[src/rtl/pipe_hazard_ctrl.sv]
// Pipeline hazard controller: load-use stalls, branch flushes, halt/resume and
// EX operand forwarding select, with a saturating count of inserted bubbles.
module pipe_hazard_ctrl #(
  parameter int STALL_CYCLES = 1,
  parameter int FLUSH_CYCLES = 1
) (
  input  logic       Clk,
  input  logic       Reset,
  input  logic [2:0] IF_ID_Read_Reg_Num,
  input  logic       IF_ID_Uses_Reg,
  input  logic       ID_EX_RegWrite,
  input  logic       ID_EX_MemRead,
  input  logic [2:0] ID_EX_Read_Reg_Num,
  input  logic [2:0] ID_EX_Write_Reg_Num,
  input  logic       EX_MEM_RegWrite,
  input  logic       MEM_WB_RegWrite,
  input  logic [2:0] EX_MEM_Write_Reg_Num,
  input  logic [2:0] MEM_WB_Write_Reg_Num,
  input  logic       Branch_Taken,
  input  logic       Halt_Req,
  input  logic       Resume,
  output logic       PC_Write,
  output logic       IF_ID_Write,
  output logic       IF_ID_Flush,
  output logic       ID_EX_Bubble,
  output logic [1:0] Fwd_Sel,
  output logic [1:0] State,
  output logic [7:0] Bubble_Count
);

  typedef enum logic [1:0] {
    RUN    = 2'b00,
    STALL  = 2'b01,
    FLUSH  = 2'b10,
    HALTED = 2'b11
  } state_t;

  localparam logic [3:0] STALL_LOAD   = 4'(STALL_CYCLES - 1);
  localparam logic [3:0] FLUSH_LOAD   = 4'(FLUSH_CYCLES - 1);
  // A branch inside FLUSH must always buy at least one more flush cycle.
  localparam logic [3:0] FLUSH_RELOAD = (FLUSH_CYCLES > 1) ? FLUSH_LOAD : 4'd1;

  state_t     state_q, state_d;
  logic [3:0] cnt_q, cnt_d;
  logic       pend_q, pend_d;
  logic [7:0] bcnt_q;

  logic   hz;
  logic   halt_now;
  state_t exit_state;

  assign hz = ID_EX_MemRead & ID_EX_RegWrite & IF_ID_Uses_Reg &
              (ID_EX_Write_Reg_Num == IF_ID_Read_Reg_Num);
  assign halt_now   = pend_q | Halt_Req;
  assign exit_state = halt_now ? HALTED : RUN;

  always_comb begin
    state_d      = state_q;
    cnt_d        = cnt_q;
    pend_d       = pend_q | Halt_Req;
    PC_Write     = 1'b1;
    IF_ID_Write  = 1'b1;
    IF_ID_Flush  = 1'b0;
    ID_EX_Bubble = 1'b0;
    unique case (state_q)
      RUN: begin
        if (Branch_Taken) begin
          IF_ID_Flush  = 1'b1;
          ID_EX_Bubble = 1'b1;
          if (FLUSH_CYCLES > 1) begin
            state_d = FLUSH;
            cnt_d   = FLUSH_LOAD;
          end else begin
            state_d = exit_state;
          end
        end else if (hz) begin
          PC_Write     = 1'b0;
          IF_ID_Write  = 1'b0;
          ID_EX_Bubble = 1'b1;
          if (STALL_CYCLES > 1) begin
            state_d = STALL;
            cnt_d   = STALL_LOAD;
          end else begin
            state_d = exit_state;
          end
        end else if (halt_now) begin
          state_d = HALTED;
        end
      end
      STALL: begin
        PC_Write     = 1'b0;
        IF_ID_Write  = 1'b0;
        ID_EX_Bubble = 1'b1;
        if (cnt_q <= 4'd1) begin
          state_d = exit_state;
          cnt_d   = 4'd0;
        end else begin
          cnt_d = cnt_q - 4'd1;
        end
      end
      FLUSH: begin
        IF_ID_Flush  = 1'b1;
        ID_EX_Bubble = 1'b1;
        if (Branch_Taken) begin
          cnt_d = FLUSH_RELOAD;
        end else if (cnt_q <= 4'd1) begin
          state_d = exit_state;
          cnt_d   = 4'd0;
        end else begin
          cnt_d = cnt_q - 4'd1;
        end
      end
      HALTED: begin
        PC_Write     = 1'b0;
        IF_ID_Write  = 1'b0;
        ID_EX_Bubble = 1'b1;
        if (Resume) state_d = RUN;
      end
      default: state_d = RUN;
    endcase
    // Entering or sitting in HALTED consumes any pending request.
    if (state_d == HALTED) pend_d = 1'b0;
    if (!Reset) begin
      PC_Write     = 1'b0;
      IF_ID_Write  = 1'b0;
      IF_ID_Flush  = 1'b1;
      ID_EX_Bubble = 1'b1;
    end
  end

  always_comb begin
    Fwd_Sel = 2'b00;
    if (EX_MEM_RegWrite && (EX_MEM_Write_Reg_Num == ID_EX_Read_Reg_Num)) begin
      Fwd_Sel = 2'b10;
    end else if (MEM_WB_RegWrite && (MEM_WB_Write_Reg_Num == ID_EX_Read_Reg_Num)) begin
      Fwd_Sel = 2'b01;
    end
    if (!Reset) Fwd_Sel = 2'b00;
  end

  always_ff @(posedge Clk) begin
    if (!Reset) begin
      state_q <= RUN;
      cnt_q   <= 4'd0;
      pend_q  <= 1'b0;
      bcnt_q  <= 8'd0;
    end else begin
      state_q <= state_d;
      cnt_q   <= cnt_d;
      pend_q  <= pend_d;
      if (ID_EX_Bubble && (bcnt_q != 8'hFF)) bcnt_q <= bcnt_q + 8'd1;
    end
  end

  assign State        = state_q;
  assign Bubble_Count = bcnt_q;

endmodule

[config.mk]
export PLATFORM = asap7
export DESIGN_NAME = pipe_hazard_ctrl
export DESIGN_NICKNAME = d
export VERILOG_FILES = /design/src/rtl/pipe_hazard_ctrl.sv
export SDC_FILE = /design/constraint.sdc
export NUM_CORES = 1
export LEC_CHECK = 0
export BUFFER_PORTS_ARGS = -buffer_cell BUFx2_ASAP7_75t_R
export CAP_MARGIN = 0
export CORE_MARGIN = 1.5
export CORE_UTILIZATION = 35
export CORNER = TC
export DETAILED_ROUTE_END_ITERATION = 16
export GPL_TIMING_DRIVEN = 0
export PLACE_DENSITY_LB_ADDON = 0.3
export RECOVER_POWER = 50
export SYNTH_ARGS = -nofsm -noshare
export SYNTH_HDL_FRONTEND = slang
export SYNTH_SLANG_ARGS = --single-unit
[constraint.sdc]
# times in ps, capacitances in fF
create_clock -name Clk -period 220 [get_ports Clk]
set_clock_uncertainty 10 [all_clocks]
set_input_delay 22 -clock Clk [delete_from_list [all_inputs] [get_ports Clk]]
set_output_delay 22 -clock Clk [all_outputs]
set_load 5 [all_outputs]
======== Yosys cells after proc, flatten, opt, wreduce, memory -nomap -nowiden ========
Cells that the tools add are included.
storage, ports and cells
  output and inout bits ................... 16
  bits in writable memories ............... 0
  bits in latches ......................... 0
  register bits after elaboration ......... 15
  ROM bits ................................ 0
  memories ................................ 0
operators by class
  multiply operators ...................... 0
  shifts and indexed selects .............. 0
  equal/unequal tests ..................... 8
  bitwise logic cells ..................... 5
  order comparisons ....................... 1
  add/subtract/negate cells ............... 2
  multiplexer cells ....................... 25
  reductions and logical operators ........ 8
  div/mod/pow operators ................... 0
operator list
  operator                                                                           count
  2-bit two-way mux                                                                  9
  3-bit == test                                                                      3
  1-bit two-way mux                                                                  9
  8-bit by 1-bit adder with 8-bit output (second input constant)                     1
  4-bit two-way mux                                                                  2
  8-bit != test (second input constant)                                              1
  2-bit one-hot mux with 4 select lines                                              1
  4-bit one-hot mux with 2 select lines                                              1
  2-bit == test (second input constant)                                              3
  1-bit one-hot mux with 2 select lines                                              3
  4-bit by 1-bit less-or-equal comparator with 1-bit output (second input constant)  1
  2-bit OR reduction                                                                 2
  4-bit by 1-bit subtractor with 4-bit output (second input constant)                1
  1-bit bitwise AND                                                                  3
  1-bit logical AND                                                                  3
  3-bit OR reduction                                                                 1
  2-bit by 1-bit == test with 1-bit output (second input constant)                   1
  2-bit zero test                                                                    1
  2-bit nonzero test                                                                 1
  1-bit inverter                                                                     1
  1-bit OR                                                                           1

======== Depth between registers and ports, before layout ========
Gate-level depths: netlist (run 1).
  depth after elaboration ................. 8
  mapped depth ............................ 6
  mapped depth without buffers ............ 5

======== Least setup slack after synthesis (run 1) ========
OpenSTA, ideal clock, no wires.
  path kind ............................... register to register
  from .................................... register bcnt_q[1] (netlist: Bubble_Count[1])
  to ...................................... register bcnt_q[0] (netlist: Bubble_Count[0])
  data required time ...................... 192.9 ps
  arrival time ............................ 221.1 ps
  buffers on the path ..................... 0
  slack ................................... -28.2 ps
  stages on the path, launching flop included .. 6
  cell sequence ........................... DFFHQNx1 -> OR4x1 -> NOR3x1 -> AO21x1 -> XNOR2x1 -> AND2x2
between the ends
  word-level cells in the longest chain between the ends .. 2
RTL lines
  what                      RTL line  RTL
  start: declaration        46        logic [7:0] bcnt_q;
  start signal: assignment  151       if (ID_EX_Bubble && (bcnt_q != 8'hFF)) bcnt_q <= bcnt_q + 8'd1;
  8-bit != test             151
  1-bit logical AND         151
Every way passes these cells.
A chain may end at the register's enable or synchronous reset.

======== Worst setup path in the final report (run 1) ========
  from .................................... register state_q[1] (netlist: State[1])
  to ...................................... output port PC_Write
between the ends
  word-level cells in the longest chain between the ends .. 4
  elaborated cells between the ends (all ways) .. 6
RTL lines
  what                                                                              RTL line  RTL
  start: declaration                                                                43        state_t state_q, state_d;
  start signal: assignment                                                          148       state_q <= state_d;
  2-bit == test / 2-bit by 1-bit == test with 1-bit output (equally long branches)  65        unique case (state_q)
  2-bit OR reduction (no line)                                                      --
  1-bit one-hot mux with 2 select lines (*)                                         65
  1-bit two-way mux (*)                                                             123       if (!Reset) begin
  end: declaration                                                                  22        output logic PC_Write,
Mark *: on every way between the ends. The rest lies on a longest branch, timed or not.

==> results_dict.tcl, run 1 <==
set metrics [dict create \
    crit_path_cell_trace "BUFx6f -> NAND2x1 -> OA211x2 -> BUFx3 -> BUFx6f" \
    ff2ff_path_depth 5 \
    start_kind "flip-flop" \
    postRouteWirelength_um 311 \
    clk_latency_ps 45 \
    synth_comb_area_leader "simple AND/OR/NAND/NOR gates" \
    path_delay_family "buffers and inverters" \
    yosys_warnings 1 \
    setup_viol 12 \
    violations "setup timing" \
    die-area_um2 86.30 \
    yosys.area_share.simple_pct 23.05 \
    top_layer_used "M5" \
    detail_route.wl_per_cell_um 1.440 \
    path_buf_inv 3 \
    fmax_mhz 4191 \
    synth-seq-area-share_pct 31.58 \
    min_from "Reset" \
    rr_startpoint "Bubble_Count[2]" \
    ys_types 25 \
    io_buffers 40 \
    die-width_um 9.290 \
    fin_crit_sh_pct 108.5 \
    min_period_ps 238.6 \
    total_power_uw 349.7 \
    r2r_end "Bubble_Count[0]" \
    ant_nets 0 \
    syn-num-nets 137 \
    synth.largest_area_cell "DFFHQNx1" \
    num_vias 1166 \
    hpwl_um 242.4 \
    ys_seq_elements 15 \
    synth_cells 112 \
    cts_buffers 3 \
    grt-ovfl-total 0 \
    grt_max_degree 11 \
    worstMarginPinSlew_ps 58.56 \
    powerDensity_nw_per_um2 17050 \
    viasPerCell 5.398 \
    slew_headroom_pct 81.70 \
    syn_area_per_cell_um2 0.1237 \
    rsz0062_at_grt "true" \
    min_to "Bubble_Count[4]" \
    critPathArrivalTime_ps 207 \
    synth_compound_area_share_pct 21.37 \
    synthToLayoutAreaGrowth_pct 48.11 \
    synth-adder-area-share_pct 0 \
    setup_slack_ps -18.62 \
    synth_area_leaders "DFFHQNx1, XOR2x2, OA211x2" \
    grt_usage_pct 4.518 \
    pin_count 41 \
    nets 198 \
    synth_top_area_share_pct 31.58 \
    status "complete, but fails checks" \
    worst-setup-path-type "reg2out" \
    dr_wl_m3_um 147 \
    initial_core_util_pct 37.23 \
    antennaDiodeCount 0 \
    drive_above_1_share_pct 56.40 \
    cp.required_ps 188 \
    p_leak_nw 19.16 \
    htree_num_levels 1 \
    synth_xor_area_share_pct 15.26 \
    hp-class "in2reg" \
    final_cell_area_um2 20.51 \
    die_h_um 9.290 \
    clk_pin_slew_ps 30 \
    worst_hold_slack_ps 6.814 \
    finalHoldViolations 0 \
    fin_setup_tns_ps -100.8 \
    vdd_drop_max_mv 4.773 \
    ctsRootBufferMaster "BUFx2" \
    crit_path_max_incr_delay_ps 57 \
    place_congestion 0.4624 \
    tritoncts "done" \
    placed_area_um2 18.34 \
    slew_violations 0 \
    drt_iter0_drc 9 \
    crit_path_top_delay_cell "DFFHQNx1" \
    firstDrtPassIters 2 \
    maxCapViolCount 0 \
    clkSinkCount 15 \
    drc 0 \
    syn_area_um2 13.85 \
    pre_cts_slack_ps -26.25 \
    reg2reg_slack_ps -11 \
    hold_depth 2 \
    grt_pass1_vias 1187 \
    grt_pass1_wl_um 515 \
    endpoint_kind "primary output" \
    std_cell_rows 22 \
    core_um2 37.21 \
    worst_path_most_repeated_cell "BUFx6f" \
    cts_buffer_depth 2 \
    m4_length_um 23 \
    wl_m2_um 112 \
    crit_fanout 4 \
]
[registers in the layout, indices dropped and copies added, names as in the netlist]
signal / cells
pend_q: 1
cnt_q: 4
State: 2
Bubble_Count: 8
[worst max path at each step]
| stage | cells after the start | start | slack (ps) | endpoint |
|---|---|---|---|---|
| CTS | 5 | State[1] | -18 | PC_Write |
| floorplan | 5 | Bubble_Count[0] | -17 | Bubble_Count[0] |
| detailed placement | 5 | Bubble_Count[0] | -26 | Bubble_Count[0] |
| global route | 5 | State[1] | -24 | ID_EX_Bubble |
| finish | 5 | State[1] | -19 | PC_Write |
| global placement | 5 | Bubble_Count[0] | -26 | Bubble_Count[0] |
[per-layer routing]
metal,vias up,GRT usage [%]
M1,493,-
M6,0,0
M3,59,8.951
M2,583,8.646
M5,0,2.219
M7,-,0
M4,31,2.282
[metrics by stage]
stage               util (%)  cells
global route           55.13    216
finish                 55.13    216
CTS                    54.47    214
floorplan                  -    112
global placement       49.29    196
detailed placement     49.29    196
[report_power, final]
part           internal (mW)  total (mW)  switching, mW
sequential             0.101       0.110        0.00891
clock                 0.0330      0.0607         0.0277
combinational         0.0989       0.179         0.0801
total                  0.233       0.350          0.117
[area by class of cell]
cell class / count / area (µm²)
Buffer: 4 / 0.4520
Multi-Input combinational cell: 72 / 8.456
Timing Repair Buffer: 56 / 4.564
Tap cell: 44 / 1.283
Clock buffer: 4 / 0.4228
Inverter: 21 / 0.9623
Fill cell: 202 / 16.69
Sequential cell: 15 / 4.374
[logic make-up (layout without fill, tap and decap cells)]
logic type | count (synthesis) | in the layout
and+or+nand+nor | 34 | 34
AOI/OAI and AO/OA | 25 | 25
buffers and inverters | 25 | 85
DFF | 15 | 15
xor gates and xnor gates | 13 | 13
[what timing repair did]
action                     CTS  global route
pin swaps                   13             2
setup buffers               13             2
resized for setup           10             6
setup endpoints to repair   14            16
hold buffers                 1             0
cloned                       0             0
hold endpoints to repair     1             0
[layout by cell type, fill, tap and decap left out, types with 3 or more instances in the layout]
master    count
NOR2x1        5
BUFx6f        5
AO21x1        3
AND3x1        5
INVx2         3
OR3x1         8
INVx1        18
OA211x2       8
XNOR2x2       5
XOR2x2        6
OAI21x1       4
BUFx3        16
DFFHQNx1     15
NAND2x1       3
OA21x2        3
AND2x2        4
BUFx2        41
[synth_stat cells]
library cell / n
INVx1: 21
DFFHQNx1: 15
OA211x2: 8
OR3x1: 8
AND3x1: 6
NOR2x1: 6
XOR2x2: 6
XNOR2x2: 5
AND2x2: 4
AO21x1: 4
BUFx2: 4
OAI21x1: 4
NAND2x1: 3
OA21x2: 3
AND4x1: 2
AO221x1: 2
AOI21x1: 2
OR4x1: 2
AND2x4: 1
AOI211x1: 1
AOI221x1: 1
NOR3x1: 1
OR5x1: 1
XNOR2x1: 1
XOR2x1: 1
Power figures use the tool's default switching activity.
==> inputs of run 2 (changes only) <==
clock period = 270 ps   (was 220 ps; I/O delays follow)
==> results_dict.tcl, run 2 (synthesis gave the netlist of run 1 again) <==
set metrics [dict create \
    die_h_um 9.290 \
    worst-setup-path-type "reg2out" \
    r2r_end "Bubble_Count[0]" \
    crit_path_top_delay_cell "DFFHQNx1" \
    viasPerCell 5.463 \
    fin_crit_sh_pct 97.12 \
    min_period_ps 262.2 \
    ctsRootBufferMaster "BUFx2" \
    status "completed" \
    detail_route.wl_per_cell_um 1.453 \
    setup_slack_ps 7.763 \
    std_cell_rows 22 \
    cts_buffer_depth 2 \
    finalCoreUtilization_pct 50.12 \
    drc 0 \
    slew_violations 0 \
    io_buffers 40 \
    grt-ovfl-total 0 \
    crit_fanout 9 \
    maxCapViolCount 0 \
    slew_headroom_pct 80.80 \
    hpwl_um 250.1 \
    multi_input_area_um2 8.267 \
    endpoint_kind "primary output" \
    clkSinkCount 15 \
    place_congestion 0.4725 \
    cp.required_ps 233 \
    dp.cells 196 \
    clk_pin_slew_ps 28 \
    endpoint "ID_EX_Bubble" \
    reg2reg_slack_ps 12 \
    cp_num_cells 5 \
    htree_num_levels 1 \
    regArea_um2 4.374 \
    finalHoldViolations 0 \
    path_delay_family "simple AND/OR/NAND/NOR gates" \
    clk_latency_ps 44 \
    grt_pass1_vias 1116 \
    placed_area_um2 18.05 \
    hold_depth 4 \
    p_leak_nw 15.78 \
    rr_startpoint "Bubble_Count[1]" \
    seq_power_share_pct 35.8 \
    fin_cells 201 \
    final_cell_mix "BUFx2, INVx1, DFFHQNx1" \
    combPwrFrac_pct 44.6 \
    initial_core_util_pct 37.23 \
    core_um2 37.21 \
    die-width_um 9.290 \
    cts_buffers 3 \
    nets 183 \
    rsz0062_at_grt "false" \
    crit_path_max_incr_delay_ps 58 \
    crit_path_cell_trace "BUFx6f -> AND4x1 -> AND2x4 -> INVx1 -> BUFx2" \
    vdd_drop_max_mv 2.998 \
    powerDensity_nw_per_um2 13550 \
    power.share.clock_pct 19.6 \
    drive_above_1_share_pct 48.41 \
    fmax_mhz 3813 \
    ff2ff_path_depth 5 \
    start_kind "flip-flop" \
    total_power_uw 252.7 \
    antennaDiodeCount 0 \
    path_buf_inv 3 \
    hold_buffers 0 \
    power_switching_uw 86.18 \
    final_cell_area_um2 18.65 \
    synthToLayoutAreaGrowth_pct 34.63 \
    die-area_um2 86.30 \
    startpoint "State[0]" \
    grt_pass1_wl_um 472 \
    largest_reg_flops 8 \
    fill_cells 208 \
    tritoncts "done" \
    switching_share_pct 34.10 \
    grt_max_degree 11 \
    firstDrtPassIters 3 \
    ant_nets 0 \
    final_common_cell "BUFx2" \
    hp-class "in2reg" \
    critPathArrivalTime_ps 225 \
    pin_count 41 \
    fin_setup_tns_ps 0 \
    worst_hold_slack_ps 1.574 \
    num_vias 1098 \
    internal_power_uw 166.5 \
    worstMarginPinSlew_ps 61.44 \
    postRouteWirelength_um 292 \
    grt_usage_pct 4.193 \
    drt_iter0_drc 20 \
    pre_cts_slack_ps 8.580 \
    setup_viol 0 \
]
-- run 2: repair_timing --
action / 4_1_cts / 5_1_grt
setup buffers: 1 / 0
resized for setup: 1 / 2
endpoints found under the setup margin: 1 / 1
pin swaps: 1 / 0
-- run 2: worst min-delay path, cell delays in order --
cell      delay [ps]
BUFx2             14
INVx1              8
AOI221x1          14
NOR2x1             9
-- run 2: power groups by stage --
stage / clock [mW] / combinational (mW) / sequential [mW]
6_report: 0.0495 / 0.113 / 0.0905
5_1_grt: 0.0520 / 0.118 / 0.0912
4_1_cts: 0.0501 / 0.112 / 0.0903
3_5_place_dp: 0 / 0.111 / 0.0932
3_3_place_gp: 0 / 0.110 / 0.0932
2_1_floorplan: 0 / 0.0901 / 0.0923
-- run 2: cell type report --
class,count,area share [%]
well taps,44,6.880
inverters,21,4.926
multi-input cells,72,44.33
repair buffers,41,16.11
plain buffers,4,2.033
clock buffers,4,2.267
flip-flops and latches,15,23.46
-- run 2: layer usage --
metal  share of wire, %  vias up  global-route usage, %  routed length (µm)
M7                    0        -                      0                   0
M6                    0        0                      0                   0
M5                   12        0                  3.039                  35
M4                  8.6       37                  2.375                  25
M3                   43       54                  7.447                 125
M2                   36      545                  7.949                 106
M1                    -      462                      -                   -
-- run 2: worst min path at each step --
stage                          from         endpoint
detailed placement  Bubble_Count[7]  Bubble_Count[7]
global route                 Resume         State[0]
CTS                          Resume         State[0]
global placement    Bubble_Count[7]  Bubble_Count[7]
floorplan                    Resume         State[0]
finish                       Resume         State[0]
==> inputs of run 3 (changes only) <==
CAP_MARGIN = 5   (was 0)
PLACE_DENSITY = 0.66   (was unset)
PLACE_DENSITY_LB_ADDON = unset   (was 0.3)
clock period = 320 ps   (was 270 ps; I/O delays follow)
==> results_dict.tcl, run 3 (synthesis gave the netlist of run 1 again) <==
set metrics [dict create \
    initial_core_util_pct 37.23 \
    ant_nets 0 \
    worstMarginPinSlew_ps 56.78 \
    drive_above_1_share_pct 48.08 \
    tritoncts "done" \
    clk_pin_slew_ps 27 \
    grt_max_degree 11 \
    postRouteWirelength_um 289 \
    cp.required_ps 278 \
    status "completed" \
    worst_hold_slack_ps 10.72 \
    drt_iter0_drc 12 \
    fmax_mhz 3569 \
    power_switching_uw 71.58 \
    num_vias 1095 \
    rsz0062_at_grt "false" \
    final_common_cell "BUFx2" \
    detail_route.wl_per_cell_um 1.445 \
    combPwrFrac_pct 46.9 \
    power.share.clock_pct 15.2 \
    final_cell_mix "BUFx2, INVx1, DFFHQNx1" \
    hpwl_um 253.8 \
    post-cts-setup-buffers 0 \
    die-width_um 9.290 \
    die-area_um2 86.30 \
    grt_pass1_vias 1092 \
    viasPerCell 5.475 \
    antennaDiodeCount 0 \
    endpoint_kind "primary output" \
    maxCapViolCount 0 \
    cts_buffer_depth 2 \
    pin_count 41 \
    cts_resized 0 \
    worst-setup-path-type "reg2out" \
    clkSinkCount 15 \
    crit_fanout 9 \
    internal_power_uw 128.6 \
    setup_viol 0 \
    m4_length_um 24 \
    firstDrtPassIters 4 \
    hold_depth 4 \
    htree_num_levels 1 \
    cts_buffers 3 \
    total_power_uw 200.2 \
    drc 0 \
    synthToLayoutAreaGrowth_pct 32.42 \
    min_from "Resume" \
    ff2ff_path_depth 5 \
    clk_latency_ps 43 \
    start_kind "flip-flop" \
    grt-ovfl-total 0 \
    seq_power_share_pct 38.0 \
    slew_violations 0 \
    wl_m2_um 103 \
    p_leak_nw 15.18 \
    core_um2 37.21 \
    nets 182 \
    die_h_um 9.290 \
    slew_headroom_pct 82.26 \
    fin_crit_sh_pct 87.56 \
    powerDensity_nw_per_um2 10910 \
    io_buffers 40 \
    setup_slack_ps 39.82 \
    vdd_drop_max_mv 2.461 \
    r2r_end "Bubble_Count[0]" \
    finalHoldViolations 0 \
    reg2reg_slack_ps 63 \
    fin_setup_tns_ps 0 \
    min_to "State[0]" \
    std_cell_rows 22 \
    min_period_ps 280.2 \
    place_congestion 0.4616 \
    grt_pass1_wl_um 472 \
    hold_buffers 0 \
    ctsRootBufferMaster "BUFx2" \
    grt_usage_pct 4.217 \
    largest_reg_flops 8 \
    rr_startpoint "Bubble_Count[1]" \
    critPathArrivalTime_ps 238 \
    pre_cts_slack_ps 58.59 \
    hp-class "in2reg" \
    dr_wl_m3_um 129 \
    switching_share_pct 35.76 \
]
[run 3: cell count changes in the layout (fill, tap and decap cells not counted), sizes merged]
cell | previous run | this run
BUF | 49 | 48
[run 3: area by class of cell]
type                            instances  area, µm²
Tap cell                               44      1.283
Multi-Input combinational cell         72      8.267
Fill cell                             207      18.87
Inverter                               21     0.9185
Clock buffer                            4     0.2916
Timing Repair Buffer                   40      2.916
Buffer                                  4     0.2916
Sequential cell                        15      4.374
[run 3: stage by stage]
stage	util [%]	cell area [µm²]	std cells
after floorplan	-	13.85	112
after global placement	48.51	18.05	196
after detailed placement	48.51	18.05	196
after CTS	49.29	18.34	200
after global routing	49.29	18.34	200
final	49.29	18.34	200
[run 3: per-layer routing]
layer / vias to the layer above / share of wire (%) / GRT usage (%)
M1: 460 / - / -
M3: 58 / 45 / 8.056
M5: 0 / 11 / 2.750
M6: 0 / 0 / 0
M4: 37 / 8.3 / 2.329
M2: 540 / 36 / 7.651
M7: - / 0 / 0
[run 3: how the worst max path moves through the flow]
| stage | start | end | slack (ps) |
|---|---|---|---|
| 2_1_floorplan | Bubble_Count[1] | Bubble_Count[0] | 72 |
| 3_3_place_gp | ID_EX_Write_Reg_Num[2] | PC_Write | 58 |
| 3_5_place_dp | ID_EX_Write_Reg_Num[2] | PC_Write | 59 |
| 4_1_cts | State[0] | ID_EX_Bubble | 38 |
| 5_1_grt | State[0] | ID_EX_Bubble | 31 |
| 6_report | State[0] | ID_EX_Bubble | 40 |
[run 3: worst max-delay path, cell delays in order (launching register included)]
cell and delay, ps:
DFFHQNx1 52, BUFx2 32, AND4x1 45, AND2x4 29
INVx1 9, BUFx2 27
[run 3: power by group through the flow]
stage	Sequential (mW)	Clock, mW	Combinational (mW)
after floorplan	0.0779	0	0.0760
after global routing	0.0767	0.0328	0.0989
after CTS	0.0760	0.0314	0.0947
after detailed placement	0.0787	0	0.0942
after global placement	0.0786	0	0.0927
final	0.0760	0.0303	0.0938
